--- config.mk ---
export PLATFORM = asap7
export DESIGN_NAME = svm_mem_sequencer
export DESIGN_NICKNAME = d
export VERILOG_FILES = /design/src/rtl/svm_mem_sequencer.sv
export SDC_FILE = /design/constraint.sdc
export NUM_CORES = 1
export LEC_CHECK = 0
export ABC_AREA = 1
export BUFFER_PORTS_ARGS = -buffer_cell BUFx3_ASAP7_75t_R
export CAP_MARGIN = 20
export CORE_UTILIZATION = 35
export CORNER = BC
export DETAILED_ROUTE_END_ITERATION = 12
export GPL_ROUTABILITY_DRIVEN = 0
export SYNTH_ARGS = -nofsm -noshare
export SYNTH_HDL_FRONTEND = slang
export SYNTH_SLANG_ARGS = --single-unit
export TNS_END_PERCENT = 50
--- constraint.sdc ---
# times in ps, capacitances in fF
create_clock -name clk -period 790 [get_ports clk]
set_input_delay 39.5 -clock clk [delete_from_list [all_inputs] [get_ports clk]]
set_output_delay 39.5 -clock clk [all_outputs]
set_load 1 [all_outputs]
--- src/rtl/svm_mem_sequencer.sv ---
`timescale 1ns/1ps
// Memory command sequencer: SRAM burst reads into compute-array lanes, result-word writes, batch pointers.
// Response is a held level, raised with the last array write; SRAM grant and read latency (>=1) throttle bursts.
module svm_mem_sequencer #(
    parameter int                    DATA_WIDTH = 32,
    parameter int                    ADDR_WIDTH = 16,
    parameter int                    LANES      = 32,
    parameter logic [ADDR_WIDTH-1:0] WGHT_BASE  = 16'h0000,
    parameter logic [ADDR_WIDTH-1:0] DATA_BASE  = 16'h1000,
    parameter logic [ADDR_WIDTH-1:0] RES_BASE   = 16'h8000
) (
    input  logic                     clk,
    input  logic                     rst_n,
    input  logic                     cfg_done,
    input  logic                     mem_cmd_vld,
    input  logic [3:0]               mem_cmd,
    input  logic [DATA_WIDTH-1:0]    mem_cmd_data,
    output logic                     mem_resp_vld,
    output logic [2:0]               mem_resp,
    output logic [DATA_WIDTH-1:0]    mem_resp_data,
    output logic                     sram_req,
    input  logic                     sram_gnt,
    output logic                     sram_we,
    output logic [ADDR_WIDTH-1:0]    sram_addr,
    output logic [DATA_WIDTH-1:0]    sram_wdata,
    input  logic [DATA_WIDTH-1:0]    sram_rdata,
    input  logic                     sram_rvld,
    output logic                     arr_wr_vld,
    output logic [$clog2(LANES)-1:0] arr_wr_idx,
    output logic [DATA_WIDTH-1:0]    arr_wr_data,
    output logic                     arr_wghtbar_data,
    output logic [1:0]               err
);
    localparam int IDX_W = $clog2(LANES);
    localparam int CNT_W = $clog2(LANES + 1);

    localparam logic [3:0] CMD_LW = 4'd0;
    localparam logic [3:0] CMD_LD = 4'd1;
    localparam logic [3:0] CMD_WR = 4'd3;

    typedef enum logic [1:0] {IDLE, RD, WR_RES, DONE} state_t;

    state_t                 state, state_nxt;
    logic [3:0]             cmd_q;
    logic [DATA_WIDTH-1:0]  data_q;
    logic [CNT_W-1:0]       n_q, issued, returned, n_req;
    logic [ADDR_WIDTH-1:0]  wght_ptr, data_ptr, res_ptr, base_ptr;
    logic [DATA_WIDTH-1:0]  resp_data_q;
    logic [1:0]             err_q, err_nxt;
    logic                   arr_vld_q, wghtbar_q;
    logic [IDX_W-1:0]       arr_idx_q;
    logic [DATA_WIDTH-1:0]  arr_data_q;
    logic [2:0]             resp_code;
    logic                   accept, cfg_load, is_load, bad_cmd;
    logic                   rd_gnt, wr_gnt, rvld_ok, last_ret;

    // Zero stays zero through the truncation; anything past LANES clamps.
    assign n_req    = (mem_cmd_data > DATA_WIDTH'(LANES)) ? CNT_W'(LANES) : mem_cmd_data[CNT_W-1:0];
    assign is_load  = (mem_cmd == CMD_LW) || (mem_cmd == CMD_LD);
    assign bad_cmd  = accept && !is_load && (mem_cmd != CMD_WR);
    assign base_ptr = (cmd_q == CMD_LD) ? data_ptr : wght_ptr;
    assign rd_gnt   = (state == RD) && sram_req && sram_gnt;
    assign wr_gnt   = (state == WR_RES) && sram_gnt;
    assign rvld_ok  = (state == RD) && sram_rvld && (returned != issued);
    assign last_ret = rvld_ok && ((returned + CNT_W'(1)) == n_q);

    always_comb begin
        state_nxt  = state;
        sram_req   = 1'b0;
        sram_we    = 1'b0;
        sram_addr  = '0;
        sram_wdata = '0;
        accept     = 1'b0;
        cfg_load   = 1'b0;
        resp_code  = 3'd0;
        err_nxt    = err_q;
        case (state)
            IDLE: begin
                if (cfg_done) begin
                    cfg_load = 1'b1;
                end else if (mem_cmd_vld) begin
                    accept = 1'b1;
                    if (is_load)
                        state_nxt = (n_req == '0) ? DONE : RD;
                    else if (mem_cmd == CMD_WR)
                        state_nxt = WR_RES;
                end
            end
            RD: begin
                if (issued < n_q) begin
                    sram_req  = 1'b1;
                    sram_addr = base_ptr + ADDR_WIDTH'(issued);
                end
                if (last_ret)
                    state_nxt = DONE;
            end
            WR_RES: begin
                sram_req   = 1'b1;
                sram_we    = 1'b1;
                sram_addr  = res_ptr;
                sram_wdata = data_q;
                if (sram_gnt)
                    state_nxt = DONE;
            end
            DONE: begin
                if (!mem_cmd_vld || (mem_cmd != cmd_q))
                    state_nxt = IDLE;
            end
            default: state_nxt = IDLE;
        endcase
        if (cmd_q == CMD_LD)
            resp_code = 3'd1;
        else if (cmd_q == CMD_WR)
            resp_code = 3'd2;
        if (cfg_load)
            err_nxt = 2'b00;
        if (bad_cmd)
            err_nxt[0] = 1'b1;
        if (sram_rvld && !rvld_ok)
            err_nxt[1] = 1'b1;
    end

    always_ff @(posedge clk or negedge rst_n) begin
        if (!rst_n) begin
            state       <= IDLE;
            cmd_q       <= '0;
            data_q      <= '0;
            n_q         <= '0;
            issued      <= '0;
            returned    <= '0;
            wght_ptr    <= WGHT_BASE;
            data_ptr    <= DATA_BASE;
            res_ptr     <= RES_BASE;
            resp_data_q <= '0;
            err_q       <= '0;
            arr_vld_q   <= 1'b0;
            arr_idx_q   <= '0;
            arr_data_q  <= '0;
            wghtbar_q   <= 1'b0;
        end else begin
            state     <= state_nxt;
            err_q     <= err_nxt;
            arr_vld_q <= rvld_ok;
            if (cfg_load) begin
                wght_ptr <= WGHT_BASE;
                data_ptr <= DATA_BASE;
                res_ptr  <= RES_BASE;
            end
            if (accept) begin
                cmd_q       <= mem_cmd;
                data_q      <= mem_cmd_data;
                n_q         <= n_req;
                issued      <= '0;
                returned    <= '0;
                resp_data_q <= DATA_WIDTH'(n_req);
                if (is_load && (n_req != '0))
                    wghtbar_q <= (mem_cmd == CMD_LD);
            end
            if (rd_gnt)
                issued <= issued + CNT_W'(1);
            if (rvld_ok) begin
                arr_idx_q  <= returned[IDX_W-1:0];
                arr_data_q <= sram_rdata;
                returned   <= returned + CNT_W'(1);
            end
            // Pointer moves on the same edge that registers the final lane write.
            if (last_ret) begin
                if (cmd_q == CMD_LD)
                    data_ptr <= data_ptr + ADDR_WIDTH'(n_q);
                else
                    wght_ptr <= wght_ptr + ADDR_WIDTH'(n_q);
            end
            // Each data point reuses the same weight set, so rewind the weight pointer.
            if (wr_gnt) begin
                resp_data_q <= DATA_WIDTH'(res_ptr);
                res_ptr     <= res_ptr + ADDR_WIDTH'(1);
                wght_ptr    <= WGHT_BASE;
            end
        end
    end

    assign mem_resp_vld     = (state == DONE);
    assign mem_resp         = (state == DONE) ? resp_code : 3'd0;
    assign mem_resp_data    = (state == DONE) ? resp_data_q : '0;
    assign arr_wr_vld       = arr_vld_q;
    assign arr_wr_idx       = arr_idx_q;
    assign arr_wr_data      = arr_data_q;
    assign arr_wghtbar_data = wghtbar_q;
    assign err              = err_q;

endmodule

# After elaboration in Yosys (flattened, before gate mapping)
# Cells that the tools add are included.
totals:
  register_bits: 177
  output_inout_bits: 127
  elab_cells: 111
classes:
  n_addsub: 6
  magnitude_cmp: 2
  eq_ne: 17
  muxes: 43
  n_reduce_logical: 27
ops:
  columns: ["operator", "n"]
  rows:
  - ["$mux 16", 11]
  - ["$mux 32", 4]
  - ["$add 16x6->16", 3]
  - ["$gt 32x6->1 const B", 1]
  - ["$pmux 16 s2", 1]
  - ["$mux 6", 4]
  - ["$mux 2", 11]
  - ["$add 16x1->16 const B", 1]
  - ["$add 6x1->6 const B", 2]
  - ["$reduce_bool 2->1", 6]
  - ["$logic_and 1x1->1", 10]
  - ["$mux 1", 9]
  - ["$eq 4x1->1 const B", 2]
  - ["$eq 4x2->1 const B", 2]
  - ["$ne 2x2->1 const B", 4]
  - ["$pmux 2 s4", 1]
  - ["$eq 6x6->1", 1]
  - ["$logic_not 6->1", 1]
  - ["$lt 6x6->1", 1]
  - ["$ne 6x6->1", 1]
  - ["$reduce_and 6->1", 1]
  - ["$reduce_bool 6->1", 1]
  - ["$eq 2x2->1 const B", 2]
  - ["$logic_not 4->1", 1]
  - ["11 further kinds", 14]

# Longest topological paths before layout
# Gate-level depths: netlist of run 1.
depth:
  depth_word: 8
  mapped_depth: 17
  depth_no_buf: 16

# Least setup slack after synthesis of run 1
# Ideal clock, no wire load.
synth_path:
  path_type: "reg-to-reg"
  startpoint: "reg n_q[0]"
  endpoint: "reg wght_ptr[12]"
  arrival_ps: 296.3
  slack_ps: 478.2
  path_stages_with_launch: 18
  n_path_buf: 1
  synth_period_minus_slack_ps: 311.8
  cell_sequence: "DFFASRHQNx1 > BUFx2 > NOR2x1 > INVx1 > OA21x2 > OAI22x1 > AOI21x1 > INVx1 > FAx1 > NOR2x1 > AND2x2 > NAND2x1 > NOR2x1 > NAND2x1 > XOR2x2 > OA21x2 > NOR2x1 > AOI211x1"
synth_between:
  elab_chain_cells: 4
  elab_cells_between_ends: 6
  classes_between: "add/sub (1); eq/ne (1); mux (3); reduce/logical (1)"
synth_rtl:
  columns: ["element", "line", "text"]
  rows:
  - ["start: declaration", "46", "logic [CNT_W-1:0] n_q, issued, returned, n_req;"]
  - ["start signal: assignment", "152", "n_q <= n_req;"]
  - ["$add 16x6->16 or $eq 6x6->1 (tied branches)", "171, 65", null]
  - ["$mux 16 or $logic_and 1x1->1 (tied branches)", "168, 65", null]
  - ["$mux 16 (*)", "167", "if (last_ret) begin"]
  - ["$mux 16 (*)", "174", "if (wr_gnt) begin"]
  - ["end signal: assignment", "171", "wght_ptr <= wght_ptr + ADDR_WIDTH'(n_q);"]
  - ["end: declaration", "47", "logic [ADDR_WIDTH-1:0] wght_ptr, data_ptr, res_ptr, base_ptr;"]
# Every way passes the cells marked *; elsewhere a longest branch is shown, timed or not.
# A chain may end at the register's enable or synchronous reset.

# Worst setup path after layout of run 1
layout_path:
  startpoint: "reg state[0]"
  endpoint: "reg wght_ptr[4]"
layout_between:
  elab_chain_cells: 6
  elab_cells_between_ends: 12
  classes_between: "eq/ne (2); mux (5); reduce/logical (5)"
layout_rtl:
  columns: ["element", "line", "text"]
  rows:
  - ["start: declaration", "43", "state_t state, state_nxt;"]
  - ["start signal: assignment", "141", "state <= state_nxt;"]
  - ["$eq 2x1->1", "64", "assign rvld_ok = (state == RD) && sram_rvld && (returned != issued);"]
  - ["$logic_and 1x1->1 (2 in series)", "64", null]
  - ["net rvld_ok", "55", "logic rd_gnt, wr_gnt, rvld_ok, last_ret;"]
  - ["$logic_and 1x1->1", "65", "assign last_ret = rvld_ok && ((returned + CNT_W'(1)) == n_q);"]
  - ["$mux 16", "167", null]
  - ["$mux 16", "174", null]
# The timed path passes the listed nets, and every way through them passes these cells.

==> results of run 1 <==
==> cells in the mapped netlist, types with 24 or more instances <==
cell,number,area share [%]
NAND2x1,81,4.5
AO32x1,28,2.1
NOR2x1,156,8.6
INVx1,165,4.6
DFFASRHQNx1,161,39
NAND3x1,24,2.4
AOI21x1,53,3.9
AO21x1,115,6.4
OAI21x1,47,3.5
XOR2x2,32,3.2
AND2x2,45,2.5
AND3x1,74,4.1
BUFx2,68,3.1
==> path summary, 6_finish.rpt <==
kind                                start         endpoint  slack [ps]  depth (start not counted)
max in group asynchronous           rst_n     data_ptr[12]         632                          4
min reg2reg                 arr_wr_idx[0]    arr_wr_idx[0]          40                          1
min                        sram_rdata[16]  arr_wr_data[16]           5                          4
min in group asynchronous           rst_n   resp_data_q[9]           7                          3
max reg2reg                      state[0]      wght_ptr[4]         301                          8
max                              state[0]      wght_ptr[4]         301                          8
==> per-stage QoR <==
step | utilization, % | cells | hold WS [ps] | power, W
finish | 43.4 | 1780 | 5.45 | 0.00154
global route | 43.4 | 1780 | 0.140 | 0.00160
CTS | 43.4 | 1778 | 0.0755 | 0.00155
detailed placement | 40.5 | 1640 | 39.7 | 0.00124
global placement | 40.4 | 1639 | 39.6 | 0.00123
floorplan | - | 1375 | 13.7 | 0.00107
==> sequential cells by signal (all words and copies together), names as in the netlist, 2 cells and up <==
| signal | cells |
|---|---|
| data_q | 32 |
| res_ptr | 16 |
| state | 2 |
| wght_ptr | 16 |
| resp_data_q | 16 |
| data_ptr | 16 |
| issued | 6 |
| arr_wr_data | 32 |
| n_q | 6 |
| cmd_q | 4 |
| err | 2 |
| arr_wr_idx | 5 |
| returned | 6 |
==> cells in the final DEF, fill, tap and decap left out, types with 17 or more instances in the layout <==
cell / instances
DFFASRHQNx1: 161
TIEHIx1: 161
INVx1: 165
NAND2x1: 81
BUFx3: 186
AND2x2: 45
NAND3x1: 24
NOR2x1: 156
AOI21x1: 53
OAI21x1: 47
AO21x1: 115
AND3x1: 74
AO32x1: 28
TIELOx1: 17
BUFx2: 110
XOR2x2: 32
==> power by group through the flow <==
stage	Combinational, W	Clock [W]	Sequential, W
3_3_place_gp	0.000772	0	0.000461
2_1_floorplan	0.000624	0	0.000446
6_report	0.000788	0.000296	0.000458
3_5_place_dp	0.000776	0	0.000463
4_1_cts	0.000791	0.000302	0.000458
5_1_grt	0.000828	0.000312	0.000463
==> per-layer routing <==
layer  up-vias  track usage (%)  wire, um
M4         108             3.45       372
M1        4517                -         -
M5           0             1.92        94
M3         663             16.9      1830
M7           -                0         0
M2        6717             19.9      1500
M6           0                0         0
==> worst max-delay path: cells and delay by family, from the launching register on <==
kind | cells | cell delay (ps)
simple gates | 4 | 273
buf+inv | 3 | 94
flops | 1 | 72
compound gates | 1 | 11
==> cells by family (layout without fill, tap and decap cells) <==
kind of cell / after synthesis / after routing / synth area share [%]
buf+inv: 253 / 502 / 8.88
flops: 161 / 161 / 38.6
compound gates: 287 / 287 / 19.4
other cells: 2 / 178 / 0.0553
xor+xnor: 46 / 46 / 4.70
fa+ha+maj: 9 / 9 / 1.07
simple gates: 441 / 441 / 27.3
==> timing repair <==
action | in CTS | in global routing
endpoints found under the hold margin | 120 | 11
endpoints found under the setup margin | 0 | 0
hold buffers | 106 | 2
==> layout make-up <==
cell class	count	area (um2)
Multi-Input combinational cell	783	83.0
Timing Repair Buffer	296	24.6
Clock inverter	6	0.510
Clock buffer	26	4.86
Tap cell	156	4.55
Tie cell	178	7.79
Fill cell	2212	253
Inverter	174	7.80
Sequential cell	161	61.0
==> flow_metrics.env, run 1 <==
export IMPL_finalCritPeriodShare_pct=61.9
export IMPL_antenna_cells=0
export IMPL_syn_to_final_growth_pct=22.7
export IMPL_cp_slowest_stage_delay_ps=114
export IMPL_dpl_hpwl_um=2740
export IMPL_cts_resized=0
export IMPL_grt_max_degree=109
export IMPL_seq_power_share_pct=29.7
export IMPL_core_um2=447
export IMPL_cpMaxStageDelayCell="NAND2x2"
export IMPL_row_count=78
export IMPL_first_global_vias=11100
export IMPL_power_density_nw_per_um2=7950
export IMPL_cp_max_fo=45
export IMPL_p_leak_nw=102
export IMPL_postLayoutCellArea_um2=194
export IMPL_ys_flop_type="DFFASRHQNx1"
export IMPL_path_clk_slew_ps=13
export IMPL_drive_gt1_share_pct=28.4
export IMPL_cp_start_kind="flop"
export IMPL_ys_async_sr_fraction_pct=100
export IMPL_dieArea_um2=541
export IMPL_worstSetupPathType="flop to flop"
export IMPL_global_route_usage_total_pct=8.62
export IMPL_finalSetupTns_ps=0
export IMPL_place_area_um2=181
export IMPL_drt_iter0_markers=214
export IMPL_place_ws_ps=314
export IMPL_initial_utilization_pct=35.4
export IMPL_root_buffer="BUFx4"
export IMPL_clockBufferDepth=2
export IMPL_timing_fmax_mhz=2040
export IMPL_crit_path_end_kind="flop"
export IMPL_hold_violations=0
export IMPL_switchingPower_w=0.000654
export IMPL_clock_power_share_pct=19.2
export IMPL_cp_required_ps=849
export IMPL_final_nets=1692
export IMPL_min_period_ps=489
export IMPL_ys_types=43
export IMPL_synth_seq_cells=161
export IMPL_drv_cap=0
export IMPL_comb_power_share_pct=51.1
export IMPL_grt_first_pass_wirelength_um=5870
export IMPL_hold_path_class="primary input to flop"
export IMPL_antenna_left=0
export IMPL_vdd_drop_max_mv=2.91
export IMPL_clk_latency_ps=67
export IMPL_yosysSeqAreaShare_pct=38.6
export IMPL_worst_ep_arrival_time_ps=548
export IMPL_drc_errors=0
export IMPL_cts_sinks=161
export IMPL_status="finished, final reports clean"
export IMPL_setup_viol_count_final=0
export IMPL_cts_setup_buffers=0
export IMPL_die_h_um=23.3
export IMPL_power_internal_w=0.000889
export IMPL_syn_area_um2=158
export IMPL_critical_path_cell_chain="INVx1, AND3x1, NAND2x2, INVx4, NAND3x2, INVx2, NAND2x1, AOI21x1"
export IMPL_drv_slew=0
export IMPL_sw_frac_of_total_pct=42.4
export IMPL_io_buffer_count=183
export IMPL_fp_dieW_um=23.3
export IMPL_tightest_slew_ps=279
export IMPL_synthCells=1199
export IMPL_cts_buffers=17
export IMPL_layout_setup_ws_ps=301
export IMPL_htreeDepth=4
export IMPL_finClkSkew_ps=4.21
export IMPL_slew_limit_headroom_pct=12.8
export IMPL_postSynthAreaPerCell_um2=0.132
export IMPL_tritoncts="done"
export IMPL_drt_total_wl_um=3790
export IMPL_overflow=0
export IMPL_drtPass1Iterations=4
export IMPL_wire_per_inst_um=2.13
export IMPL_pin_count=201
export IMPL_vias_per_cell=6.74
export IMPL_num_vias=12000
export IMPL_ys_warn_count=1
export IMPL_rsz0062_at_grt="false"
No activity file was read; power rests on OpenSTA's default activity.
==> run 2: changes to the inputs <==
--- a/config.mk
+++ b/config.mk
@@ -5,7 +5,7 @@
 export SDC_FILE = /design/constraint.sdc
 export NUM_CORES = 1
 export LEC_CHECK = 0
-export ABC_AREA = 1
+export ABC_AREA = 0
 export BUFFER_PORTS_ARGS = -buffer_cell BUFx3_ASAP7_75t_R
 export CAP_MARGIN = 20
 export CORE_UTILIZATION = 35
==> constraint.sdc (replaced) <==
# times in ps, capacitances in fF
create_clock -name clk -period 405 [get_ports clk]
set_input_delay 20.25 -clock clk [delete_from_list [all_inputs] [get_ports clk]]
set_output_delay 20.25 -clock clk [all_outputs]
set_load 1 [all_outputs]
==> run 2 against run 1 <==
Against the previous run:
- clock power up 93%
- clock-buffer cell count down 5
- sequential power up 110%
- synthesized cell count down 11%
- total power up 110%
- routed wire length up 4.9%
- non-clock buffer count up 200
- sequential share of layout area down 0.13 points
- largest cell class unchanged
- highest routed layer unchanged
==> flow_metrics.env, run 2 <==
export IMPL_status="finished, final reports clean"
export IMPL_hold_path_class="primary input to flop"
export IMPL_tightest_slew_ps=184
export IMPL_cpMaxStageDelayCell="DFFASRHQNx1"
export IMPL_worstSetupPathType="flop to output port"
export IMPL_dpl_hpwl_um=2670
export IMPL_fp_dieW_um=22.3
export IMPL_hold_violations=0
export IMPL_finalSetupTns_ps=0
export IMPL_global_route_usage_total_pct=9.77
export IMPL_grt_first_pass_wirelength_um=6120
export IMPL_power_density_nw_per_um2=16700
export IMPL_vias_per_cell=6.79
export IMPL_hold_path_depth=5
export IMPL_antenna_left=0
export IMPL_timing_fmax_mhz=2550
export IMPL_ys_types=49
export IMPL_drv_slew=0
export IMPL_first_global_vias=11400
export IMPL_cp_max_fo=9
export IMPL_cp_required_ps=385
export IMPL_min_period_ps=393
export IMPL_final_cell_mix="BUFx2, BUFx3, DFFASRHQNx1, TIEHIx1, AO21x1"
export IMPL_fin_util_pct=48.2
export IMPL_use_m3_pct=19.2
export IMPL_wire_per_inst_um=2.17
export IMPL_slew_limit_headroom_pct=42.6
export IMPL_cts_sinks=161
export IMPL_reg2reg_depth=13
export IMPL_dp_cells=1507
export IMPL_htreeDepth=4
export IMPL_drc_errors=0
export IMPL_place_area_um2=167
export IMPL_cts_buffers=17
export IMPL_netlist_area_leader_share_pct=42.4
export IMPL_final_nets=1756
export IMPL_synthTopCellsByCount="DFFASRHQNx1, AO21x1, NOR2x1, INVx1, BUFx2"
export IMPL_yosysMostFrequentCell="DFFASRHQNx1"
export IMPL_drtPass1Iterations=4
export IMPL_core_um2=405
export IMPL_synth_area_leader_cell="DFFASRHQNx1"
export IMPL_crit_family="compound AO/OA/AOI/OAI gates"
export IMPL_pin_count=201
export IMPL_finalCritPeriodShare_pct=97.0
export IMPL_ys_flop_type="DFFASRHQNx1"
export IMPL_drt_total_wl_um=3980
export IMPL_ff_latch_area_um2=61.0
export IMPL_overflow=0
export IMPL_setup_viol_count_final=0
export IMPL_die_h_um=22.3
export IMPL_synthCells=1065
export IMPL_row_count=74
export IMPL_critical_path_cell_chain="NAND2x2, OR3x4, BUFx3, AO21x1, OR2x2, OA211x2, AO21x1, OA211x2, AO221x1, BUFx3"
export IMPL_path_clk_slew_ps=13
export IMPL_grt_max_degree=69
export IMPL_final_common_cell="BUFx2"
export IMPL_nFillCells=2001
export IMPL_m4_usage_pct=4.04
export IMPL_tritoncts="done"
export IMPL_root_buffer="BUFx4"
export IMPL_cp_start_kind="flop"
export IMPL_postLayoutCellArea_um2=195
export IMPL_io_buffer_count=183
export IMPL_stdcell_count=1836
export IMPL_postSynthAreaPerCell_um2=0.135
export IMPL_layout_setup_ws_ps=12.3
export IMPL_syn_to_final_growth_pct=35.3
export IMPL_dieArea_um2=497
export IMPL_vdd_drop_max_mv=6.33
export IMPL_use_m2_pct=21.9
export IMPL_clk_latency_ps=66
export IMPL_finClkSkew_ps=4.33
export IMPL_initial_utilization_pct=35.6
export IMPL_p_leak_nw=103
export IMPL_place_ws_ps=53.5
export IMPL_grt_busiest_layer="M2"
export IMPL_syn_area_um2=144
export IMPL_synthTopCellsByArea="DFFASRHQNx1, AO21x1, NOR2x1"
export IMPL_num_vias=12500
export IMPL_drive_gt1_share_pct=41.1
export IMPL_cp_slowest_stage_delay_ps=50
export IMPL_worst_ep_arrival_time_ps=372
export IMPL_ys_warn_count=1
export IMPL_yosysSeqAreaShare_pct=42.4
export IMPL_clockBufferDepth=2
export IMPL_ys_async_sr_fraction_pct=100
export IMPL_multi_input_comb_area_um2=70.8
export IMPL_cp_num_buf_inv=2
export IMPL_drv_cap=0
export IMPL_crit_cells=10
export IMPL_antenna_cells=0
export IMPL_drt_iter0_markers=254
export IMPL_crit_path_end_kind="output port"
export IMPL_synth_seq_cells=161
[run 2: kinds of logic after synthesis]
| kind of cell | Yosys count | synth area share (%) |
|---|---|---|
| simple gates | 355 | 22.6 |
| flops | 161 | 42.4 |
| fa+ha+maj | 12 | 1.45 |
| compound gates | 293 | 21.9 |
| other cells | 2 | 0.0607 |
| buf+inv | 214 | 8.53 |
| xor+xnor | 28 | 3.13 |
[run 2: worst paths after layout]
check | startpoint | to | slack [ps]
min reg2reg | resp_data_q[7] | resp_data_q[7] | 40
min in group asynchronous | rst_n | arr_wr_data[5] | 9
max reg2reg | wght_ptr[0] | wght_ptr[15] | 68
max | cmd_q[3] | sram_addr[15] | 12
max in group asynchronous | rst_n | data_ptr[8] | 320
min | cfg_done | err[0] | 5
[run 2: final cells by class]
type | count | area share (%)
Sequential cell | 161 | 31.3
Multi-Input combinational cell | 689 | 36.3
Tap cell | 148 | 2.21
Inverter | 132 | 3.02
Tie cell | 178 | 3.99
Clock buffer | 21 | 2.15
Clock inverter | 11 | 0.770
Timing Repair Buffer | 496 | 20.2
[run 2: where the power goes]
part	leakage [nW]	switching (W)	internal, W
Combinational	80.9	0.000811	0.000920
Sequential	17.6	0.000188	0.000768
Clock	4.80	0.000262	0.000309
Total	103	0.00126	0.00200
[run 2: what timing repair did]
item,CTS,global route
setup buffers,4,9
endpoints found under the setup margin,7,4
hold endpoints to repair,148,2
hold buffers,281,2
gates resized for setup,1,2
cloned,1,0
pin swaps,1,7
[run 2: routing by layer]
layer | routed length (um) | part of all wire, %
M3 | 1930 | 48
M6 | 0 | 0
M4 | 462 | 12
M2 | 1460 | 37
M7 | 0 | 0
M5 | 125 | 3.1
[run 2: through the flow]
stage          hold WS [ps]  power [W]
2_1_floorplan         -5.54    0.00206
3_3_place_gp           34.2    0.00242
3_5_place_dp           34.3    0.00242
4_1_cts             0.00965    0.00322
5_1_grt               0.616    0.00337
6_report               5.48    0.00326
[run 2: worst min-delay path: stages]
cell and delay [ps]:
BUFx2 11, BUFx3 13, INVx1 9, AO32x1 17
BUFx2 13
==> run 3: changes to the inputs <==
--- a/config.mk
+++ b/config.mk
@@ -5,7 +5,7 @@
 export SDC_FILE = /design/constraint.sdc
 export NUM_CORES = 1
 export LEC_CHECK = 0
-export ABC_AREA = 0
+export ABC_AREA = 1
 export BUFFER_PORTS_ARGS = -buffer_cell BUFx3_ASAP7_75t_R
 export CAP_MARGIN = 20
 export CORE_UTILIZATION = 35
==> run 3 against run 2 <==
Against the previous run:
- clock power hardly changed
- routed wire length about the same
- first-iteration DRC count increased by 7.5%
- hold slack about the same
- cell area rose by 5.8%
- global-route usage down 0.78 points
- sequential share of layout area fell by 1.7 points
- clock skew rose by 0.37 ps
- critical path type unchanged
- largest cell class unchanged
- largest power group unchanged
==> flow_metrics.env, run 3 (same netlist as run 1, synthesis figures left out) <==
export IMPL_cp_required_ps=385
export IMPL_power_density_nw_per_um2=15200
export IMPL_drv_cap=0
export IMPL_setup_viol_count_final=0
export IMPL_num_vias=12700
export IMPL_critical_path_cell_chain="AND2x2, NAND2x2, BUFx6f, NAND2x2, NAND3x1, INVx1, AOI21x1, OAI21x1, NAND2x1, AND2x2, OAI22x1, BUFx3"
export IMPL_status="finished, final reports clean"
export IMPL_hold_path_class="primary input to async pin"
export IMPL_vdd_drop_max_mv=4.84
export IMPL_tritoncts="done"
export IMPL_die_h_um=23.3
export IMPL_hold_violations=0
export IMPL_clock_power_share_pct=18.1
export IMPL_finClkSkew_ps=4.70
export IMPL_rsz0062_at_grt="false"
export IMPL_row_count=78
export IMPL_comb_power_share_pct=53.4
export IMPL_syn_to_final_growth_pct=30.3
export IMPL_cts_sinks=161
export IMPL_path_clk_slew_ps=13
export IMPL_crit_path_end_kind="output port"
export IMPL_worst_ep_arrival_time_ps=366
export IMPL_drv_slew=0
export IMPL_ff_latch_area_um2=61.0
export IMPL_routed_wl_m4_um=333
export IMPL_cp_max_fo=9
export IMPL_dieArea_um2=541
export IMPL_finalSetupTns_ps=0
export IMPL_wl_m3_um=1950
export IMPL_min_period_ps=386
export IMPL_initial_utilization_pct=35.4
export IMPL_dpl_hpwl_um=2790
export IMPL_antenna_cells=0
export IMPL_first_global_vias=11900
export IMPL_nFillCells=2204
export IMPL_clk_latency_ps=66
export IMPL_wirelength_m2_um=1600
export IMPL_worstSetupPathType="flop to output port"
export IMPL_p_leak_nw=111
export IMPL_timing_fmax_mhz=2590
export IMPL_cts_buffers=17
export IMPL_finalCritPeriodShare_pct=95.3
export IMPL_final_common_cell="BUFx2"
export IMPL_drt_iter0_markers=273
export IMPL_reg2reg_depth=16
export IMPL_root_buffer="BUFx4"
export IMPL_fp_dieW_um=23.3
export IMPL_io_buffer_count=183
export IMPL_pin_count=201
export IMPL_cp_slowest_stage_delay_ps=57
export IMPL_multi_input_comb_area_um2=83.0
export IMPL_tightest_slew_ps=179
export IMPL_seq_power_share_pct=28.5
export IMPL_drc_errors=0
export IMPL_wire_per_inst_um=2.05
export IMPL_slew_limit_headroom_pct=44.0
export IMPL_final_nets=1850
export IMPL_core_um2=447
export IMPL_drt_total_wl_um=3980
export IMPL_global_route_usage_total_pct=8.99
export IMPL_drtPass1Iterations=4
export IMPL_power_internal_w=0.00181
export IMPL_vias_per_cell=6.55
export IMPL_grt_max_degree=55
export IMPL_power_w=0.00314
export IMPL_switchingPower_w=0.00134
export IMPL_htreeDepth=4
export IMPL_cpMaxStageDelayCell="DFFASRHQNx1"
export IMPL_sw_frac_of_total_pct=42.5
export IMPL_grt_first_pass_wirelength_um=6200
export IMPL_final_cell_mix="BUFx2, BUFx3, INVx1"
export IMPL_clockBufferDepth=2
export IMPL_drive_gt1_share_pct=34.8
export IMPL_overflow=0
export IMPL_cp_start_kind="flop"
export IMPL_antenna_left=0
[run 3: cell types whose count changed in the layout (fill, tap and decap cells not counted), sizes merged, moves of 25 or more]
| cell | previous run | this run |
|---|---|---|
| OR2 | 30 | 5 |
| OAI21 | 19 | 47 |
| NAND2 | 36 | 92 |
| AOI21 | 13 | 53 |
| OR3 | 42 | 3 |
| XOR2 | 10 | 35 |
| AO21 | 147 | 115 |
| BUF | 517 | 475 |
| AND3 | 33 | 74 |
| INV | 141 | 184 |
| NOR2 | 130 | 161 |
[run 3: power groups by stage]
stage               combinational (W)  clock, W  sequential, W
floorplan                     0.00122         0       0.000870
global placement              0.00152         0       0.000906
detailed placement            0.00152         0       0.000907
CTS                           0.00165  0.000581       0.000897
global route                  0.00176  0.000598       0.000908
finish                        0.00168  0.000568       0.000896
[run 3: area by class of cell]
class | instances | share of cell area [%]
repair buffers | 454 | 17.7
inverters | 174 | 3.78
tie cells | 178 | 3.78
multi-input cells | 783 | 40.3
clock inverters | 11 | 0.629
clock buffers | 21 | 2.03
well taps | 156 | 2.21
flip-flops and latches | 161 | 29.6
[run 3: worst max-delay path: cells and delay by family, from the launching register on]
family | cells | cell delay (ps)
and+or+nand+nor | 6 | 134
DFF | 1 | 57
AOI/OAI and AO/OA | 3 | 55
buffers and inverters | 3 | 47
[run 3: stage by stage]
| step | setup WS (ps) | utilization, % | hold slack (ps) | std cells | instance area (um2) |
|---|---|---|---|---|---|
| 2_1_floorplan | 93.2 | - | -5.54 | 1375 | 166 |
| 3_3_place_gp | 72.0 | 40.7 | 35.0 | 1654 | 182 |
| 3_5_place_dp | 66.1 | 40.7 | 35.1 | 1654 | 182 |
| 4_1_cts | 0.274 | 45.9 | 0.541 | 1927 | 205 |
| 5_1_grt | 4.77 | 46.1 | 1.49 | 1938 | 206 |
| 6_report | 19.0 | 46.1 | 5.49 | 1938 | 206 |
[run 3: repair_timing]
action,in CTS,in global routing
setup buffers,0,11
resized for setup,0,2
pin swaps,1,1
hold buffers,241,0
cloned,0,0
endpoints found under the setup margin,1,10
endpoints found under the hold margin,147,0
[run 3: path summary, 6_finish.rpt]
kind                               startpoint  slack (ps)       endpoint
worst min-delay path                    rst_n           5    res_ptr[15]
worst max-delay path                 cmd_q[2]          19   sram_addr[8]
worst min register to register  arr_wr_idx[0]          40  arr_wr_idx[0]
worst max register to register         n_q[0]          61   wght_ptr[12]
min in group clk                     cfg_done           6   wght_ptr[13]
max in group asynchronous               rst_n         319    data_ptr[1]
[run 3: metal layers]
metal / vias up / GRT usage [%]
M1: 4832 / -
M2: 7051 / 21.2
M3: 696 / 18.2
M4: 109 / 2.35
M5: 2 / 2.08
M6: 0 / 0
M7: - / 0
